===== config.mk =====
export PLATFORM = asap7
export DESIGN_NAME = ascon_dec_fsm_flat
export DESIGN_NICKNAME = d
export VERILOG_FILES = /design/src/rtl/ascon_dec_fsm_if.sv /design/src/rtl/ascon_dec_fsm.sv /design/src/flat_wrapper.sv
export SDC_FILE = /design/constraint.sdc
export NUM_CORES = 1
export LEC_CHECK = 0
export BUFFER_PORTS_ARGS = -buffer_cell BUFx2_ASAP7_75t_R
export CAP_MARGIN = 15
export CORE_UTILIZATION = 25
export CORNER = TC
export DETAILED_ROUTE_END_ITERATION = 8
export SLEW_MARGIN = 20
export SYNTH_ARGS = -nofsm -noshare
export SYNTH_HDL_FRONTEND = slang
export SYNTH_SLANG_ARGS = --single-unit

===== constraint.sdc =====
# times in ps, capacitances in fF
create_clock -name clk_i -period 820 [get_ports clk_i]
set_input_delay 82 -clock clk_i [delete_from_list [all_inputs] [get_ports clk_i]]
set_output_delay 82 -clock clk_i [all_outputs]
set_load 0.5 [all_outputs]

===== src/rtl/ascon_dec_fsm_if.sv =====
// Handshake/control bundle between the Ascon-128 decryption controller and its datapath/FIFOs.
// The controller side uses the slave modport; the environment (datapath, FIFOs, host) uses master.
interface ascon_dec_fsm_if #(
    parameter int CNT_W   = 8,
    parameter int DELAY_W = 8
);
    logic               start_i;
    logic [CNT_W-1:0]   ad_blocks_i;
    logic [CNT_W-1:0]   ct_blocks_i;
    logic [DELAY_W-1:0] delay_i;
    logic               ready_o;
    logic               ad_empty_i;
    logic               ad_pop_o;
    logic               ad_flush_o;
    logic               ct_empty_i;
    logic               ct_pop_o;
    logic               ct_flush_o;
    logic               pt_full_i;
    logic               pt_push_o;
    logic               pt_flush_o;
    logic               load_state_o;
    logic               sel_state_init_o;
    logic               sel_xor_init_o;
    logic               sel_xor_ext_o;
    logic               sel_ct_replace_o;
    logic               sel_xor_dom_sep_o;
    logic               sel_xor_fin_o;
    logic               sel_xor_tag_o;
    logic               sel_ad_o;
    logic               tag_match_i;
    logic               pt_valid_o;
    logic               auth_ok_o;
    logic               auth_fail_o;

    modport slave (
        input  start_i, ad_blocks_i, ct_blocks_i, delay_i,
        input  ad_empty_i, ct_empty_i, pt_full_i, tag_match_i,
        output ready_o, ad_pop_o, ad_flush_o, ct_pop_o, ct_flush_o, pt_push_o, pt_flush_o,
        output load_state_o, sel_state_init_o, sel_xor_init_o, sel_xor_ext_o, sel_ct_replace_o,
        output sel_xor_dom_sep_o, sel_xor_fin_o, sel_xor_tag_o, sel_ad_o,
        output pt_valid_o, auth_ok_o, auth_fail_o
    );

    modport master (
        output start_i, ad_blocks_i, ct_blocks_i, delay_i,
        output ad_empty_i, ct_empty_i, pt_full_i, tag_match_i,
        input  ready_o, ad_pop_o, ad_flush_o, ct_pop_o, ct_flush_o, pt_push_o, pt_flush_o,
        input  load_state_o, sel_state_init_o, sel_xor_init_o, sel_xor_ext_o, sel_ct_replace_o,
        input  sel_xor_dom_sep_o, sel_xor_fin_o, sel_xor_tag_o, sel_ad_o,
        input  pt_valid_o, auth_ok_o, auth_fail_o
    );
endinterface


===== src/rtl/ascon_dec_fsm.sv =====
// Ascon-128 decryption control FSM: init, AD absorb, CT->PT, finalisation and tag verdict.
// Define ASCON_DEC_PT_GATE_EN to withhold plaintext release until the tag has been verified.
module ascon_dec_fsm #(
    parameter int ROUNDS_A = 12,
    parameter int ROUNDS_B = 6,
    parameter int CNT_W    = 8,
    parameter int DELAY_W  = 8
) (
    input  logic               clk_i,
    input  logic               rst_i,
    ascon_dec_fsm_if.slave     bus
);
    localparam int RND_MAX = (ROUNDS_A > ROUNDS_B) ? ROUNDS_A : ROUNDS_B;
    localparam int RND_W   = $clog2(RND_MAX + 1);

    typedef enum logic [4:0] {
        S_IDLE         = 5'd0,
        S_START        = 5'd1,
        S_WAIT_DELAY   = 5'd2,
        S_INI_STA      = 5'd3,
        S_INI_MID      = 5'd4,
        S_INI_END      = 5'd5,
        S_WAIT_AD      = 5'd6,
        S_AD_STA       = 5'd7,
        S_AD_MID       = 5'd8,
        S_AD_END       = 5'd9,
        S_WAIT_CT      = 5'd10,
        S_CT_STA       = 5'd11,
        S_CT_MID       = 5'd12,
        S_CT_END       = 5'd13,
        S_WAIT_LAST_CT = 5'd14,
        S_FIN_STA      = 5'd15,
        S_FIN_MID      = 5'd16,
        S_FIN_END      = 5'd17,
        S_CHECK        = 5'd18,
        S_DONE         = 5'd19
    } state_t;

    state_t             state_q, state_d;
    logic [RND_W-1:0]   round_q, round_d;
    logic [DELAY_W-1:0] timer_q, timer_d;
    logic [CNT_W-1:0]   ad_rem_q, ad_rem_d;
    logic [CNT_W-1:0]   ct_rem_q, ct_rem_d;
    logic               flag_q, flag_d;

    logic ready_s, ad_pop_s, ad_flush_s, ct_pop_s, ct_flush_s, pt_push_s, pt_flush_s;
    logic load_state_s, sel_state_init_s, sel_xor_init_s, sel_xor_ext_s, sel_ct_replace_s;
    logic sel_xor_dom_sep_s, sel_xor_fin_s, sel_xor_tag_s, sel_ad_s;
    logic pt_valid_s, auth_ok_s, auth_fail_s;
    logic io_ready_s;

    // After the domain separator the last CT block always goes through the p^a path.
    function automatic state_t ct_entry(input logic [CNT_W-1:0] rem);
        return (rem == CNT_W'(1)) ? S_WAIT_LAST_CT : S_WAIT_CT;
    endfunction

    assign io_ready_s = !bus.ct_empty_i && !bus.pt_full_i;

    // Next-state, counter updates and state-decoded outputs.
    always_comb begin
        state_d           = state_q;
        round_d           = round_q;
        timer_d           = timer_q;
        ad_rem_d          = ad_rem_q;
        ct_rem_d          = ct_rem_q;
        flag_d            = flag_q;
        ready_s           = 1'b0;
        ad_pop_s          = 1'b0;
        ad_flush_s        = 1'b0;
        ct_pop_s          = 1'b0;
        ct_flush_s        = 1'b0;
        pt_push_s         = 1'b0;
        pt_flush_s        = 1'b0;
        load_state_s      = 1'b0;
        sel_state_init_s  = 1'b0;
        sel_xor_init_s    = 1'b0;
        sel_xor_ext_s     = 1'b0;
        sel_ct_replace_s  = 1'b0;
        sel_xor_dom_sep_s = 1'b0;
        sel_xor_fin_s     = 1'b0;
        sel_xor_tag_s     = 1'b0;
        sel_ad_s          = 1'b0;
        pt_valid_s        = 1'b0;
        auth_ok_s         = 1'b0;
        auth_fail_s       = 1'b0;

        case (state_q)
            S_IDLE: begin
                ready_s    = 1'b1;
                ad_flush_s = 1'b1;
                ct_flush_s = 1'b1;
                pt_flush_s = 1'b1;
                state_d    = bus.start_i ? S_START : S_IDLE;
            end
            S_START: begin
                ad_rem_d = bus.ad_blocks_i;
                ct_rem_d = (bus.ct_blocks_i == CNT_W'(0)) ? CNT_W'(1) : bus.ct_blocks_i;
                round_d  = RND_W'(ROUNDS_A);
                timer_d  = bus.delay_i;
                state_d  = S_WAIT_DELAY;
            end
            S_WAIT_DELAY: begin
                if (timer_q == DELAY_W'(0)) begin
                    state_d = S_INI_STA;
                end else begin
                    timer_d = timer_q - DELAY_W'(1);
                end
            end
            S_INI_STA: begin
                load_state_s     = 1'b1;
                sel_state_init_s = 1'b1;
                round_d          = round_q - RND_W'(1);
                state_d          = S_INI_MID;
            end
            S_INI_MID: begin
                load_state_s = 1'b1;
                round_d      = round_q - RND_W'(1);
                state_d      = (round_q == RND_W'(1)) ? S_INI_END : S_INI_MID;
            end
            S_INI_END: begin
                load_state_s   = 1'b1;
                sel_xor_init_s = 1'b1;
                if (ad_rem_q == CNT_W'(0)) begin
                    sel_xor_dom_sep_s = 1'b1;
                    state_d           = ct_entry(ct_rem_q);
                end else begin
                    state_d = S_WAIT_AD;
                end
            end
            S_WAIT_AD: begin
                round_d = RND_W'(ROUNDS_B);
                state_d = bus.ad_empty_i ? S_WAIT_AD : S_AD_STA;
            end
            S_AD_STA: begin
                load_state_s  = 1'b1;
                sel_ad_s      = 1'b1;
                sel_xor_ext_s = 1'b1;
                ad_pop_s      = 1'b1;
                ad_rem_d      = ad_rem_q - CNT_W'(1);
                round_d       = round_q - RND_W'(1);
                state_d       = S_AD_MID;
            end
            S_AD_MID: begin
                load_state_s = 1'b1;
                round_d      = round_q - RND_W'(1);
                state_d      = (round_q == RND_W'(1)) ? S_AD_END : S_AD_MID;
            end
            S_AD_END: begin
                load_state_s = 1'b1;
                if (ad_rem_q == CNT_W'(0)) begin
                    sel_xor_dom_sep_s = 1'b1;
                    state_d           = ct_entry(ct_rem_q);
                end else begin
                    state_d = S_WAIT_AD;
                end
            end
            S_WAIT_CT: begin
                round_d = RND_W'(ROUNDS_B);
                state_d = io_ready_s ? S_CT_STA : S_WAIT_CT;
            end
            S_CT_STA: begin
                load_state_s     = 1'b1;
                sel_xor_ext_s    = 1'b1;
                sel_ct_replace_s = 1'b1;
                ct_pop_s         = 1'b1;
                pt_push_s        = 1'b1;
                ct_rem_d         = ct_rem_q - CNT_W'(1);
                round_d          = round_q - RND_W'(1);
                state_d          = S_CT_MID;
            end
            S_CT_MID: begin
                load_state_s = 1'b1;
                round_d      = round_q - RND_W'(1);
                state_d      = (round_q == RND_W'(1)) ? S_CT_END : S_CT_MID;
            end
            S_CT_END: begin
                load_state_s = 1'b1;
                state_d      = ct_entry(ct_rem_q);
            end
            S_WAIT_LAST_CT: begin
                round_d = RND_W'(ROUNDS_A);
                state_d = io_ready_s ? S_FIN_STA : S_WAIT_LAST_CT;
            end
            S_FIN_STA: begin
                load_state_s     = 1'b1;
                sel_xor_ext_s    = 1'b1;
                sel_ct_replace_s = 1'b1;
                sel_xor_fin_s    = 1'b1;
                ct_pop_s         = 1'b1;
                pt_push_s        = 1'b1;
                ct_rem_d         = ct_rem_q - CNT_W'(1);
                round_d          = round_q - RND_W'(1);
                state_d          = S_FIN_MID;
            end
            S_FIN_MID: begin
                load_state_s = 1'b1;
                round_d      = round_q - RND_W'(1);
                state_d      = (round_q == RND_W'(1)) ? S_FIN_END : S_FIN_MID;
            end
            S_FIN_END: begin
                load_state_s  = 1'b1;
                sel_xor_tag_s = 1'b1;
                state_d       = S_CHECK;
            end
            S_CHECK: begin
                flag_d  = bus.tag_match_i;
`ifdef ASCON_DEC_PT_GATE_EN
                pt_flush_s = !bus.tag_match_i;
`endif
                state_d = S_DONE;
            end
            S_DONE: begin
                auth_ok_s   = flag_q;
                auth_fail_s = !flag_q;
`ifdef ASCON_DEC_PT_GATE_EN
                pt_valid_s  = flag_q;
`endif
                state_d     = bus.start_i ? S_DONE : S_IDLE;
            end
            default: begin
                state_d = S_IDLE;
            end
        endcase

`ifndef ASCON_DEC_PT_GATE_EN
        pt_valid_s = pt_push_s;
`endif
    end

    // State and counter registers; reset returns to IDLE with everything cleared.
    always_ff @(posedge clk_i or posedge rst_i) begin
        if (rst_i) begin
            state_q  <= S_IDLE;
            round_q  <= RND_W'(0);
            timer_q  <= DELAY_W'(0);
            ad_rem_q <= CNT_W'(0);
            ct_rem_q <= CNT_W'(0);
            flag_q   <= 1'b0;
        end else begin
            state_q  <= state_d;
            round_q  <= round_d;
            timer_q  <= timer_d;
            ad_rem_q <= ad_rem_d;
            ct_rem_q <= ct_rem_d;
            flag_q   <= flag_d;
        end
    end

    assign bus.ready_o           = ready_s;
    assign bus.ad_pop_o          = ad_pop_s;
    assign bus.ad_flush_o        = ad_flush_s;
    assign bus.ct_pop_o          = ct_pop_s;
    assign bus.ct_flush_o        = ct_flush_s;
    assign bus.pt_push_o         = pt_push_s;
    assign bus.pt_flush_o        = pt_flush_s;
    assign bus.load_state_o      = load_state_s;
    assign bus.sel_state_init_o  = sel_state_init_s;
    assign bus.sel_xor_init_o    = sel_xor_init_s;
    assign bus.sel_xor_ext_o     = sel_xor_ext_s;
    assign bus.sel_ct_replace_o  = sel_ct_replace_s;
    assign bus.sel_xor_dom_sep_o = sel_xor_dom_sep_s;
    assign bus.sel_xor_fin_o     = sel_xor_fin_s;
    assign bus.sel_xor_tag_o     = sel_xor_tag_s;
    assign bus.sel_ad_o          = sel_ad_s;
    assign bus.pt_valid_o        = pt_valid_s;
    assign bus.auth_ok_o         = auth_ok_s;
    assign bus.auth_fail_o       = auth_fail_s;
endmodule


===== src/flat_wrapper.sv =====
// flat-port wrapper written by rule: the top's interface ports become plain ports
module ascon_dec_fsm_flat 
#(
    parameter int ROUNDS_A = 12,
    parameter int ROUNDS_B = 6,
    parameter int CNT_W    = 8,
    parameter int DELAY_W  = 8
)
  (clk_i, rst_i, bus_start_i, bus_ad_blocks_i, bus_ct_blocks_i, bus_delay_i, bus_ad_empty_i, bus_ct_empty_i, bus_pt_full_i, bus_tag_match_i, bus_ready_o, bus_ad_pop_o, bus_ad_flush_o, bus_ct_pop_o, bus_ct_flush_o, bus_pt_push_o, bus_pt_flush_o, bus_load_state_o, bus_sel_state_init_o, bus_sel_xor_init_o, bus_sel_xor_ext_o, bus_sel_ct_replace_o, bus_sel_xor_dom_sep_o, bus_sel_xor_fin_o, bus_sel_xor_tag_o, bus_sel_ad_o, bus_pt_valid_o, bus_auth_ok_o, bus_auth_fail_o);
  ascon_dec_fsm_if #(.CNT_W(CNT_W), .DELAY_W(DELAY_W)) bus_i ();
  input  logic clk_i;
  input  logic rst_i;
  input wire logic [$bits(bus_i.start_i)-1:0] bus_start_i;
  input wire logic [$bits(bus_i.ad_blocks_i)-1:0] bus_ad_blocks_i;
  input wire logic [$bits(bus_i.ct_blocks_i)-1:0] bus_ct_blocks_i;
  input wire logic [$bits(bus_i.delay_i)-1:0] bus_delay_i;
  input wire logic [$bits(bus_i.ad_empty_i)-1:0] bus_ad_empty_i;
  input wire logic [$bits(bus_i.ct_empty_i)-1:0] bus_ct_empty_i;
  input wire logic [$bits(bus_i.pt_full_i)-1:0] bus_pt_full_i;
  input wire logic [$bits(bus_i.tag_match_i)-1:0] bus_tag_match_i;
  output wire logic [$bits(bus_i.ready_o)-1:0] bus_ready_o;
  output wire logic [$bits(bus_i.ad_pop_o)-1:0] bus_ad_pop_o;
  output wire logic [$bits(bus_i.ad_flush_o)-1:0] bus_ad_flush_o;
  output wire logic [$bits(bus_i.ct_pop_o)-1:0] bus_ct_pop_o;
  output wire logic [$bits(bus_i.ct_flush_o)-1:0] bus_ct_flush_o;
  output wire logic [$bits(bus_i.pt_push_o)-1:0] bus_pt_push_o;
  output wire logic [$bits(bus_i.pt_flush_o)-1:0] bus_pt_flush_o;
  output wire logic [$bits(bus_i.load_state_o)-1:0] bus_load_state_o;
  output wire logic [$bits(bus_i.sel_state_init_o)-1:0] bus_sel_state_init_o;
  output wire logic [$bits(bus_i.sel_xor_init_o)-1:0] bus_sel_xor_init_o;
  output wire logic [$bits(bus_i.sel_xor_ext_o)-1:0] bus_sel_xor_ext_o;
  output wire logic [$bits(bus_i.sel_ct_replace_o)-1:0] bus_sel_ct_replace_o;
  output wire logic [$bits(bus_i.sel_xor_dom_sep_o)-1:0] bus_sel_xor_dom_sep_o;
  output wire logic [$bits(bus_i.sel_xor_fin_o)-1:0] bus_sel_xor_fin_o;
  output wire logic [$bits(bus_i.sel_xor_tag_o)-1:0] bus_sel_xor_tag_o;
  output wire logic [$bits(bus_i.sel_ad_o)-1:0] bus_sel_ad_o;
  output wire logic [$bits(bus_i.pt_valid_o)-1:0] bus_pt_valid_o;
  output wire logic [$bits(bus_i.auth_ok_o)-1:0] bus_auth_ok_o;
  output wire logic [$bits(bus_i.auth_fail_o)-1:0] bus_auth_fail_o;
  assign bus_i.start_i = bus_start_i;
  assign bus_i.ad_blocks_i = bus_ad_blocks_i;
  assign bus_i.ct_blocks_i = bus_ct_blocks_i;
  assign bus_i.delay_i = bus_delay_i;
  assign bus_i.ad_empty_i = bus_ad_empty_i;
  assign bus_i.ct_empty_i = bus_ct_empty_i;
  assign bus_i.pt_full_i = bus_pt_full_i;
  assign bus_i.tag_match_i = bus_tag_match_i;
  assign bus_ready_o = bus_i.ready_o;
  assign bus_ad_pop_o = bus_i.ad_pop_o;
  assign bus_ad_flush_o = bus_i.ad_flush_o;
  assign bus_ct_pop_o = bus_i.ct_pop_o;
  assign bus_ct_flush_o = bus_i.ct_flush_o;
  assign bus_pt_push_o = bus_i.pt_push_o;
  assign bus_pt_flush_o = bus_i.pt_flush_o;
  assign bus_load_state_o = bus_i.load_state_o;
  assign bus_sel_state_init_o = bus_i.sel_state_init_o;
  assign bus_sel_xor_init_o = bus_i.sel_xor_init_o;
  assign bus_sel_xor_ext_o = bus_i.sel_xor_ext_o;
  assign bus_sel_ct_replace_o = bus_i.sel_ct_replace_o;
  assign bus_sel_xor_dom_sep_o = bus_i.sel_xor_dom_sep_o;
  assign bus_sel_xor_fin_o = bus_i.sel_xor_fin_o;
  assign bus_sel_xor_tag_o = bus_i.sel_xor_tag_o;
  assign bus_sel_ad_o = bus_i.sel_ad_o;
  assign bus_pt_valid_o = bus_i.pt_valid_o;
  assign bus_auth_ok_o = bus_i.auth_ok_o;
  assign bus_auth_fail_o = bus_i.auth_fail_o;
  ascon_dec_fsm #(.ROUNDS_A(ROUNDS_A), .ROUNDS_B(ROUNDS_B), .CNT_W(CNT_W), .DELAY_W(DELAY_W)) u_core (.clk_i(clk_i), .rst_i(rst_i), .bus(bus_i));
endmodule

# ---- Word level (Yosys, flattened, before mapping)
# Index checks and enable logic that the tools add are counted.
dict set report word_totals {
  register_bits 34
  latchBits 0
  ramBits 0
  mem_bits_ro 0
  inputBits 31
  out_inout_bits 19
  word_cells 85
  memories 0
}
dict set report classes {
  add_sub_neg 4
  mul 0
  div 0
  order_cmp 0
  n_eq_ne 23
  shift 0
  muxes 32
  bitwise_logic 0
  n_reduce_logical 20
}
# operator count
set op_table {}
lappend op_table {{5-bit case mux with 19 select lines} 1}
lappend op_table {{8-bit case mux with 2 select lines} 3}
lappend op_table {{5-bit by 4-bit equality test with 1-bit output (second input constant)} 8}
lappend op_table {{8-bit logical NOT} 3}
lappend op_table {{8-bit by 1-bit subtractor with 8-bit output (second input constant)} 3}
lappend op_table {{1-bit two-way mux} 21}
lappend op_table {{5-bit by 3-bit equality test with 1-bit output (second input constant)} 4}
lappend op_table {{5-bit equality test (second input constant)} 4}
lappend op_table {{8-bit two-way mux} 2}
lappend op_table {{5-bit two-way mux} 3}
lappend op_table {{4-bit case mux with 3 select lines} 1}
lappend op_table {{12-bit OR reduction} 1}
lappend op_table {{5-bit by 2-bit equality test with 1-bit output (second input constant)} 2}
lappend op_table {{8-bit by 1-bit equality test with 1-bit output (second input constant)} 1}
lappend op_table {{2-bit OR reduction} 4}
lappend op_table {{8-bit OR reduction} 1}
lappend op_table {{2-bit nonzero test} 3}
lappend op_table {{5-bit by 1-bit equality test with 1-bit output (second input constant)} 1}
lappend op_table {{5-bit logical NOT} 1}
lappend op_table {{4-bit by 1-bit equality test with 1-bit output (second input constant)} 1}
lappend op_table {{4-bit by 1-bit subtractor with 4-bit output (second input constant)} 1}
lappend op_table {{1-bit logical NOT} 3}
lappend op_table {{3-bit two-way mux} 1}
lappend op_table {{3-bit nonzero test} 1}
lappend op_table {{other kinds (5)} 5}

# ---- Logic depth before layout (Yosys ltp)
# Gate-level depths: netlist of the first run.
dict set report logic_depth {
  ltp_word 4
  ltp_mapped 8
  ltp_nobuf 6
}

# ---- Least setup slack after synthesis of the first run
# Ideal clock, no wire load.
dict set report synth_timing {
  kind {flip-flop to output port}
  startpoint {reg u_core.state_q[0]}
  endpoint {out bus_sel_ad_o}
  t_arrival_ps 218.0
  required_time_ps 738.0
  slack_ps 520.0
  path_stages_with_launch 5
  n_path_buf 2
  cell_sequence {DFFASRHQNx1 NOR2x1 AND4x1 BUFx3 BUFx2}
}
dict set report synth_via {
  elab_chain_cells 2
}
# element line
set synth_rtl {}
lappend synth_rtl {{start: declaration} ascon_dec_fsm.sv:39} ;# state_t state_q, state_d;
lappend synth_rtl {{start signal: assignment} ascon_dec_fsm.sv:240} ;# state_q <= state_d;
lappend synth_rtl {{5-bit by 3-bit equality test with 1-bit output} -}
lappend synth_rtl {{1-bit two-way mux} -}
lappend synth_rtl {{end: declaration} flat_wrapper.sv:36} ;# output wire logic [$bits(bus_i.sel_ad_o)-1:0] bus_sel_ad_o;
# Every way passes these cells.

# ---- Worst setup path after layout of the first run
dict set report layout_timing {
  startpoint {reg u_core.state_q[0]}
  endpoint {out bus_sel_ad_o}
}
dict set report layout_via {
  elab_chain_cells 2
}
# element line
set layout_rtl {}
lappend layout_rtl {{5-bit by 3-bit equality test with 1-bit output} ascon_dec_fsm.sv:87} ;# case (state_q)
lappend layout_rtl {{1-bit two-way mux} ascon_dec_fsm.sv:87}
# Every way passes these cells.

==> metrics.md, run 1 <==
| Metric | Value |
|---|---|
| Outcome | `complete, no violations` |
| Die area | `195.9 µm²` |
| Sum of negative setup slack | `0 ps` |
| Postcts setup bufs | `0` |
| Setup Viol. Count Final | `0` |
| Vias post-DR | `roughly 2900` |
| Worst R2R Path Depth | `5` |
| Core area | `about 140 µm²` |
| Yosys reg bits | `34` |
| DRT iter0 DRCs | `80` |
| DRT Wirelength | `roughly 800 µm` |
| CTS Root Cell | `BUFx4` |
| Post-synth top flop | `DFFASRHQNx1` |
| M4 routed WL | `about 87 µm` |
| Final min period | `roughly 430 ps` |
| FP Rows | `between 40 and 50` |
| Register Area | `12.89 µm²` |
| Final worst-path cycle share | `0.5215` |
| Worst VDD drop | `~0.0013 V` |
| Reg2reg setup slack | `about 450 ps` |
| Multi-input logic area | `roughly 20 µm²` |
| LEAKAGE | `29.80 nW` |
| Synthesized cell area | `35.98 µm²` |
| Ratio of cells with drive above 1 in the final layout | `0.3121` |
| DRC | `0` |
| Tot Pwr | `322.3 µW` |
| Clock skew | `3.670 ps` |
| Fill count | `between 600 and 700` |
| Clock-pin slew on the worst setup and hold paths | `around 21 ps` |
| Largest net degree at the start of global routing | `35` |
| Initial Util | `0.2538` |
| Core Util, Final | `0.3028` |
| CTS tree | `done` |
| R2R Path End | `u_core.timer_q[6]` |
| Worst setup path end | `bus_sel_ad_o` |
| CP arrival | `346 ps` |
| IO Pins | `50` |
| CTS Buf Count | `5` |
| Min-delay src | `bus_delay_i[1]` |
| Die Ht | `14.00 µm` |
| Slew HR | `0.5986` |
| Die span in x | `around 14 µm` |
| First-pass GRT wire length | `1269 µm` |
| HPWL after DPL | `603.6 µm` |
| CP required | `between 700 and 800 ps` |
| Post-Synthesis Cells | `between 200 and 300` |
| Grt ovf | `0` |
| GRT Util Overall | `0.05075` |
| Register area share after synthesis | `0.3582` |
| DRT M2 WL | `approximately 330 µm` |
| Syn. warnings | `1` |
| PortBufs | `49` |
| Dpl cell area | `roughly 42 µm²` |
| Synthesis-to-layout area growth | `19.29%` |
| 1st-pass router iterations | `4` |
| Num Clock Sinks | `34` |
| WL per Instance | `around 1.8 µm` |
| Kind of end point of the critical path | `output pin` |
| Clock Tree Buf Depth | `2` |
| Yosys cell types | `38` |
| CP Max Fanout | `16` |
| Average size of a mapped cell | `approximately 0.13 µm²` |
| # hold bufs at CTS | `0` |
| # diodes | `0` |
| Slew Viols, Final | `0` |
| R2R Path Start | `u_core.state_q[0]` |
| Hold Fails Final Rpt | `0` |
| Least-Margin Pin Slew | `128.4 ps` |
| Fmax achieved | `2338 MHz` |
| H-tree Lvls | `2` |
| Max-Cap Viols | `0` |
| CP Launch Point | `u_core.state_q[0]` |
| Post-DRT Antenna Nets | `0` |
| Setup Crit Path Kind | `reg -> out` |
| PwrDens | `~7500 nW/µm²` |
| Hold crit path type | `in -> reg` |
| Post_cts resized | `0` |
| DR WL M3 | `around 360 µm` |
| Worst-Skew Late Latency | `roughly 56 ps` |
| GP Congestion | `around 0.54` |
| Vias in the first global route | `roughly 2600` |
| Cell area after layout | `approximately 43 µm²` |
| Post-synth ARST share | `1.000` |
| Via density per instance | `between 6 and 7` |
| Startpoint Class | `flop` |
| RSZ-0062 raised after global routing | `false` |
| Nets | `between 300 and 400` |
cell usage after synthesis, types with 4 or more instances:
library cell / count / share of area
NAND2x1: 11 / 0.027
AO21x1: 26 / 0.063
OAI21x1: 9 / 0.029
OA211x2: 6 / 0.019
DFFASRHQNx1: 34 / 0.36
OR3x1: 11 / 0.027
AOI21x1: 6 / 0.019
OA21x2: 8 / 0.023
AND3x1: 23 / 0.056
AND5x1: 4 / 0.013
NOR2x1: 7 / 0.017
AND4x1: 6 / 0.017
AND2x2: 18 / 0.044
XNOR2x2: 4 / 0.018
INVx1: 35 / 0.043
AOI211x1: 4 / 0.019
AO32x1: 9 / 0.029
BUFx2: 13 / 0.026
AO221x1: 6 / 0.024
AOI22x1: 5 / 0.020
worst max-delay path, cell delays in order, from the launching register on:
cell         delay (ps)
DFFASRHQNx1         103
NOR2x1               55
AND4x1               90
BUFx2                39
area by class of cell:
type | instances | area share
flip-flops and latches | 34 | 0.3003
well taps | 88 | 0.05978
inverters | 37 | 0.03838
clock buffers | 7 | 0.02140
repair buffers | 50 | 0.08526
tie cells | 34 | 0.03465
multi-input cells | 184 | 0.4603
registers in the layout (all words and copies together) (netlist names):
signal           flops
u_core.ad_rem_q      8
u_core.ct_rem_q      8
u_core.flag_q        1
u_core.round_q       4
u_core.state_q       5
u_core.timer_q       8
cell usage in the layout, fill, tap and decap left out, types with 5 or more instances in the layout:
master / instances
BUFx2: 49
INVx1: 35
DFFASRHQNx1: 34
TIEHIx1: 34
AO21x1: 26
AND3x1: 23
AND2x2: 18
NAND2x1: 11
OR3x1: 11
AO32x1: 9
OAI21x1: 9
OA21x2: 8
NOR2x1: 7
AOI21x1: 6
OA211x2: 6
AND4x1: 6
AO221x1: 6
AOI22x1: 5
BUFx4: 5
worst min-delay path by stage:
| stage | slack, ps | to | cells past startpoint |
|---|---|---|---|
| floorplan | 61 | u_core.ct_rem_q[1] | 1 |
| global placement | 64 | u_core.ct_rem_q[0] | 1 |
| detailed placement | 65 | u_core.ct_rem_q[0] | 1 |
| CTS | 45 | u_core.timer_q[1] | 3 |
| global route | 45 | u_core.timer_q[2] | 3 |
| finish | 47 | u_core.timer_q[1] | 3 |
routing by layer:
metal  up-vias  global-route usage  part of all wire
M7           -                   0                 0
M6           0                   0                 0
M5           0             0.01655             0.037
M4          28             0.02297              0.11
M3         165             0.09000              0.44
M2        1587              0.1204              0.41
M1        1091                   -                 -
where the power goes:
| part | switching, mW | internal [mW] |
|---|---|---|
| logic | 0.0836 | 0.0861 |
| clock network | 0.0164 | 0.0212 |
| registers | 0.0349 | 0.0801 |
| total | 0.135 | 0.187 |
cells by family (layout without fill, tap and decap cells):
| family | count (synthesis) | in the layout | share of synthesized area |
|---|---|---|---|
| flip-flops | 34 | 34 | 0.3582 |
| AO/OA/AOI/OAI | 88 | 88 | 0.2832 |
| buffers and inverters | 56 | 94 | 0.09157 |
| other | 1 | 34 | 0.001216 |
| AND/OR/NAND/NOR | 90 | 90 | 0.2391 |
| XOR/XNOR | 6 | 6 | 0.02674 |
per-stage QoR:
step | setup slack [ps] | std cells | hold WS [ps]
floorplan | 520.0 | 308 | 61.02
CTS | 390.7 | 434 | 44.87
global placement | 461.6 | 427 | 64.16
global route | 377.1 | 434 | 44.68
finish | 392.3 | 434 | 46.63
detailed placement | 455.7 | 427 | 64.90
No activity file was read; power rests on OpenSTA's default activity.
==> run 2, diff against run 1 <==
- clock period: 820 -> 430 ps (I/O delays scaled with it)
==> run 2 against run 1 <==
  * Sequential cell count unchanged
  * Register-to-register slack got worse by 370 ps
  * Clock power increased by 95%
  * Count of clock-buffer cells in the layout increased by 1
  * Cell area increased by 0.92%
  * Combinational power increased by 98%
  * Critical path type unchanged
  * Largest cell class unchanged
  * Largest power group unchanged
  * Highest routed layer unchanged
==> metrics.md, run 2 (same netlist as run 1, synthesis figures left out) <==
| Metric | Value |
|---|---|
| GR M3 Demand/Resource | `0.09549 (+0.005497)` |
| Sum of negative setup slack | `0 ps (unchanged)` |
| Sw Share | `0.4186 (about the same)` |
| CTS tree | `done` |
| DRT Wirelength | `815 µm (+1.6%)` |
| Fmax achieved | `2660 MHz` |
| Min-delay src | `bus_tag_match_i` |
| CP Launch Point | `u_core.state_q[2]` |
| Slew Viols, Final | `0 (unchanged)` |
| Synthesis-to-layout area growth | `20.38%` |
| CP required | `387 ps (-351 ps)` |
| Worst hold stages | `2 (-1)` |
| 1st-pass router iterations | `3 (-1)` |
| Startpoint Class | `flop` |
| Fill count | `697 (+2.8%)` |
| H-tree Lvls | `2 (unchanged)` |
| PortBufs | `49 (unchanged)` |
| Tot Pwr | `622.7 µW (+93%)` |
| GRT Util Overall | `0.05183 (+0.001075)` |
| FP Rows | `44 (unchanged)` |
| Die area | `195.9 µm² (unchanged)` |
| IO Pins | `50 (unchanged)` |
| Net Sw Power | `260.7 µW (+93%)` |
| RSZ-0062 raised after global routing | `false` |
| M2 Use GR | `0.1233 (+0.002932)` |
| Final worst-path cycle share | `0.8744` |
| Nets | `381 (+1.1%)` |
| GR peak layer | `M2` |
| DRT iter0 DRCs | `102 (+28%)` |
| Num Clock Sinks | `34 (unchanged)` |
| GP Congestion | `0.5413 (about the same)` |
| Initial Util | `0.2538 (unchanged)` |
| Setup Viol. Count Final | `0 (unchanged)` |
| CTS Buf Count | `5 (unchanged)` |
| Worst-Skew Late Latency | `56 ps (about the same)` |
| Final min period | `around 380 ps` |
| Vias post-DR | `2907 (+1.3%)` |
| Core area | `141.8 µm² (unchanged)` |
| Clock-pin slew on the worst setup and hold paths | `22 ps (about the same)` |
| Clock skew | `3.208 ps (-0.4615 ps)` |
| Largest net degree at the start of global routing | `35 (unchanged)` |
| Power Internal | `362.0 µW (+93%)` |
| Grt ovf | `0 (unchanged)` |
| LEAKAGE | `30.39 nW (+2.0%)` |
| Least-Margin Pin Slew | `123.1 ps (-5.368 ps)` |
| Slew HR | `0.6154 (+0.01677)` |
| Clock Tree Buf Depth | `2 (unchanged)` |
| Commonest non-fill, non-tap cells in the layout | `BUFx2, INVx1, DFFASRHQNx1, TIEHIx1, AO21x1` |
| Setup Crit Path Kind | `reg -> out` |
| PwrDens | `14370 nW/µm² (+91%)` |
| Flop pwr share | `0.343 (-0.014)` |
| Post_cts resized | `0 (unchanged)` |
| WL per Instance | `1.856 µm (+0.46%)` |
| # hold bufs at CTS | `0 (unchanged)` |
| Max-Cap Viols | `0 (unchanged)` |
| First-pass GRT wire length | `1316 µm (+3.7%)` |
| Clk pwr share | `0.118 (about the same)` |
| Outcome | `complete, no violations` |
| Via density per instance | `6.622 (+0.10%)` |
| Gate power share | `0.539 (+0.012)` |
| Most common cell after layout, fill and taps aside | `BUFx2` |
| Vias in the first global route | `2697 (+5.4%)` |
| Die Ht | `14.00 µm (unchanged)` |
| Reg2reg setup slack | `79 ps (-373 ps)` |
| Hold crit path type | `in -> reg` |
| R2R Path Start | `u_core.state_q[2]` |
| Ratio of cells with drive above 1 in the final layout | `0.3219 (+0.009799)` |
| R2R Path End | `u_core.ad_rem_q[6]` |
| Postcts setup bufs | `0 (unchanged)` |
| Die span in x | `14.00 µm (unchanged)` |
| Worst Hold End | `u_core.flag_q` |
| CTS Root Cell | `BUFx4` |
| # diodes | `0 (unchanged)` |
| Largest regs | `u_core.ad_rem_q x8, u_core.ct_rem_q x8, u_core.timer_q x8` |
| HPWL after DPL | `616.3 µm (+2.1%)` |
| Worst VDD drop | `0.002449 V (+89%)` |
| CP Max Fanout | `16 (unchanged)` |
| Hold Fails Final Rpt | `0 (unchanged)` |
| Post-DRT Antenna Nets | `0 (unchanged)` |
| Kind of end point of the critical path | `output pin` |
| CP arrival | `333 ps (-13 ps)` |
| DRC | `0 (unchanged)` |
| M4 usage | `0.02114 (-0.001830)` |
| Worst R2R Path Depth | `5 (unchanged)` |
==> run 2: cell types whose count changed in the layout (fill, tap and decap cells not counted) <==
cell and delta:
BUFx3 +4, BUFx8 +1, BUFx2 +1, BUFx10 -1
==> run 2: metal layers <==
layer | routed length, µm | vias to the layer above
M3 | 379 | 166
M2 | 324 | 1609
M5 | 25 | 0
M6 | 0 | 0
M7 | 0 | -
M1 | - | 1100
M4 | 85 | 32
==> run 2: how the worst max path moves through the flow <==
stage	to	slack [ps]	cells past startpoint
floorplan	u_core.timer_q[6]	151	6
global placement	u_core.ad_rem_q[6]	95	5
detailed placement	u_core.ad_rem_q[6]	86	5
CTS	bus_sel_ad_o	56	3
global route	bus_sel_ad_o	44	3
finish	bus_sel_ad_o	54	3
==> run 2: critical path: stages (launching register included) <==
cell,delay (ps)
DFFASRHQNx1,96
INVx1,50
AND4x1,90
BUFx2,38
==> run 2: power by group through the flow <==
stage	logic, mW	registers [mW]	clock network, mW
finish	0.336	0.214	0.0733
global route	0.354	0.219	0.0778
CTS	0.336	0.214	0.0748
global placement	0.332	0.216	0
floorplan	0.313	0.198	0
detailed placement	0.335	0.216	0
==> run 2: final cells by class <==
class / instances / area, µm² / share of cell area
multi-input combinational: 184 / 19.76 / 0.4561
sequential: 34 / 12.89 / 0.2975
timing repair buffer: 54 / 4.010 / 0.09256
tap: 88 / 2.566 / 0.05924
inverter: 37 / 1.648 / 0.03803
tie: 34 / 1.487 / 0.03433
clock buffer: 8 / 0.9623 / 0.02221
==> run 2: metrics by stage <==
step | instance area (µm²) | setup slack (ps) | hold slack, ps | util | std cells
floorplan | 37.43 | 150.5 | 50.75 | - | 308
global placement | 42.35 | 94.58 | 64.03 | 0.2987 | 431
detailed placement | 42.35 | 85.88 | 64.85 | 0.2987 | 431
CTS | 43.32 | 56.31 | 7.186 | 0.3055 | 439
global route | 43.32 | 44.46 | 4.559 | 0.3055 | 439
finish | 43.32 | 54.03 | 8.063 | 0.3055 | 439
==> run 3, diff against run 2 <==
- CELL_PAD_IN_SITES_DETAIL_PLACEMENT: default -> 0
- CELL_PAD_IN_SITES_GLOBAL_PLACEMENT: default -> 1
- PLACE_DENSITY_LB_ADDON: default -> 0.1
==> run 3 against run 2 <==
  * Final cell count shrank 0.23%
  * Sequential cell count is the same
  * Non-clock buffer count shrank 1
  * First-iteration DRC count shrank 49%
  * Cell area shrank 0.13%
  * Critical path depth grew 2
  * Power grew 0.74%
  * Clock power grew 4.9%
  * Sequential share of layout area is essentially flat
  * Count of clock-buffer cells in the layout shrank 1
  * Via count shrank 0.38%
  * Critical path type unchanged
  * Critical endpoint is now bus_sel_xor_fin_o
==> metrics.md, run 3 (same netlist as run 1, synthesis figures left out) <==
| Metric | Value |
|---|---|
| Setup Viol. Count Final | `0 (unchanged)` |
| Most common cell after layout, fill and taps aside | `BUFx2` |
| Least-Margin Pin Slew | `159.1 ps (+36.07 ps)` |
| Worst R2R Path Depth | `6 (+1)` |
| Synthesis-to-layout area growth | `20.22%` |
| Register Area | `12.89 µm² (unchanged)` |
| DRT Wirelength | `880 µm (+8.0%)` |
| Tot Pwr | `627.3 µW (+0.74%)` |
| CP cell instances | `INVx2, OR4x1, INVx2, AND2x2, BUFx2` |
| Final worst-path cycle share | `0.9365 (+0.06209)` |
| Worst hold stages | `3 (+1)` |
| Max-Cap Viols | `0 (unchanged)` |
| Fmax achieved | `2483 MHz (-6.6%)` |
| CP Max Fanout | `17 (+1)` |
| Post-DRT Antenna Nets | `0 (unchanged)` |
| Worst Hold End | `u_core.timer_q[1]` |
| DRT iter0 DRCs | `52 (-49%)` |
| Sum of negative setup slack | `0 ps (unchanged)` |
| Vias post-DR | `2896 (-0.38%)` |
| Buffers & Inverters on Critical Path | `3 (+1)` |
| Worst VDD drop | `0.002416 V (-1.3%)` |
| R2R Path Start | `u_core.state_q[4]` |
| # hold bufs at CTS | `0 (unchanged)` |
| # diodes | `0 (unchanged)` |
| 1st-pass router iterations | `4 (+1)` |
| Slew HR | `0.5027 (-0.1127)` |
| PortBufs | `49 (unchanged)` |
| Crit-path leading delay family | `flip-flops` |
| Postcts setup bufs | `0 (unchanged)` |
| Largest regs | `u_core.ad_rem_q x8, u_core.ct_rem_q x8, u_core.timer_q x8` |
| FP Rows | `44 (unchanged)` |
| LEAKAGE | `30.31 nW (-0.27%)` |
| RSZ-0062 raised after global routing | `false` |
| Ratio of cells with drive above 1 in the final layout | `0.3200 (-0.001937)` |
| Grt ovf | `0 (unchanged)` |
| HPWL after DPL | `657.3 µm (+6.7%)` |
| Hold crit path type | `in -> reg` |
| Via density per instance | `6.612 (-0.15%)` |
| CTS Buf Count | `5 (unchanged)` |
| Core area | `141.8 µm² (unchanged)` |
| WL per Instance | `2.009 µm (+8.2%)` |
| PwrDens | `14500 nW/µm² (+0.88%)` |
| Final min period | `402.7 ps (+26.70 ps)` |
| Clock skew | `3.506 ps (+0.2975 ps)` |
| IO Pins | `50 (unchanged)` |
| Num Clock Sinks | `34 (unchanged)` |
| Vias in the first global route | `2741 (+1.6%)` |
| Nets | `380 (-0.26%)` |
| Die area | `195.9 µm² (unchanged)` |
| CTS Root Cell | `BUFx4` |
| Outcome | `complete, no violations` |
| Largest net degree at the start of global routing | `23 (-34%)` |
| Clock Tree Buf Depth | `2 (unchanged)` |
| Initial Util | `0.2538 (unchanged)` |
| GRT Util Overall | `0.05685 (+0.005017)` |
| Commonest non-fill, non-tap cells in the layout | `BUFx2, INVx1, DFFASRHQNx1, TIEHIx1, AO21x1` |
| Setup Crit Path Kind | `reg -> out` |
| First-pass GRT wire length | `1385 µm (+5.2%)` |
| Multi-input logic area | `19.76 µm² (unchanged)` |
| Slew Viols, Final | `0 (unchanged)` |
| Kind of end point of the critical path | `output pin` |
| Post_cts resized | `0 (unchanged)` |
| CP required | `387 ps (about the same)` |
| CP arrival | `360 ps (+27 ps)` |
| H-tree Lvls | `2 (unchanged)` |
| Die Ht | `14.00 µm (unchanged)` |
| CTS tree | `done` |
| Crit-path max cell delay | `118 ps (+22 ps)` |
| Die span in x | `14.00 µm (unchanged)` |
| Startpoint Class | `flop` |
| GP Congestion | `0.5419 (+0.11%)` |
| DRC | `0 (unchanged)` |
| Worst-Skew Late Latency | `58 ps (+2 ps)` |
| R2R Path End | `u_core.ct_rem_q[5]` |
| Clock-pin slew on the worst setup and hold paths | `22 ps (about the same)` |
| Reg2reg setup slack | `73 ps (-6 ps)` |
| Fill count | `732 (+5.0%)` |
| Hold Fails Final Rpt | `0 (unchanged)` |
| Cell mode on critical path | `INVx2` |
| Min-delay src | `bus_delay_i[1]` |
| Critical-path top delay cell | `DFFASRHQNx1` |
-- run 3: cell type report --
cell class / count / area share
sequential: 34 / 0.2979
multi-input combinational: 184 / 0.4567
timing repair buffer: 53 / 0.09066
tie: 34 / 0.03438
inverter: 37 / 0.03809
clock inverter: 1 / 0.001685
clock buffer: 7 / 0.02123
tap: 88 / 0.05932
-- run 3: worst register-to-register path, stage by stage (launching register included) --
cell and delay (ps):
DFFASRHQNx1 118, INVx2 42, OR4x1 56, INVx2 33
AND4x1 48, XNOR2x2 38, AO21x1 20
-- run 3: power breakdown --
group | total, mW | internal, mW | switching, mW | leakage, nW
Clock | 0.0769 | 0.0413 | 0.0355 | 1.29
Combinational | 0.334 | 0.168 | 0.166 | 23.1
Sequential | 0.216 | 0.153 | 0.0635 | 5.91
-- run 3: how the worst max path moves through the flow --
stage / endpoint / slack, ps / start / cells after the start
final: bus_sel_xor_fin_o / 27 / u_core.state_q[4] / 5
after global routing: bus_sel_xor_fin_o / 11 / u_core.state_q[4] / 5
after global placement: u_core.ct_rem_q[5] / 72 / u_core.state_q[4] / 6
after CTS: bus_sel_xor_fin_o / 24 / u_core.state_q[4] / 5
after floorplan: u_core.timer_q[6] / 151 / u_core.state_q[1] / 6
after detailed placement: u_core.ad_rem_q[6] / 73 / u_core.state_q[4] / 5
-- run 3: stage by stage --
stage,worst slack (ps),std cells,util,area (µm²),hold WS (ps)
after global placement,72.09,430,0.2981,42.27,64.36
final,27.33,438,0.3051,43.26,5.990
after floorplan,150.5,308,-,37.43,50.75
after CTS,23.91,438,0.3051,43.26,3.892
after detailed placement,73.50,430,0.2981,42.27,65.67
after global routing,11.06,438,0.3051,43.26,2.630
-- run 3: layer usage --
metal / track usage / up-vias / wire length, µm
M1: - / 1098 / -
M2: 0.1300 / 1623 / 372
M3: 0.1077 / 139 / 417
M4: 0.01891 / 36 / 58
M5: 0.02165 / 0 / 32
M6: 0 / 0 / 0
M7: 0 / - / 0
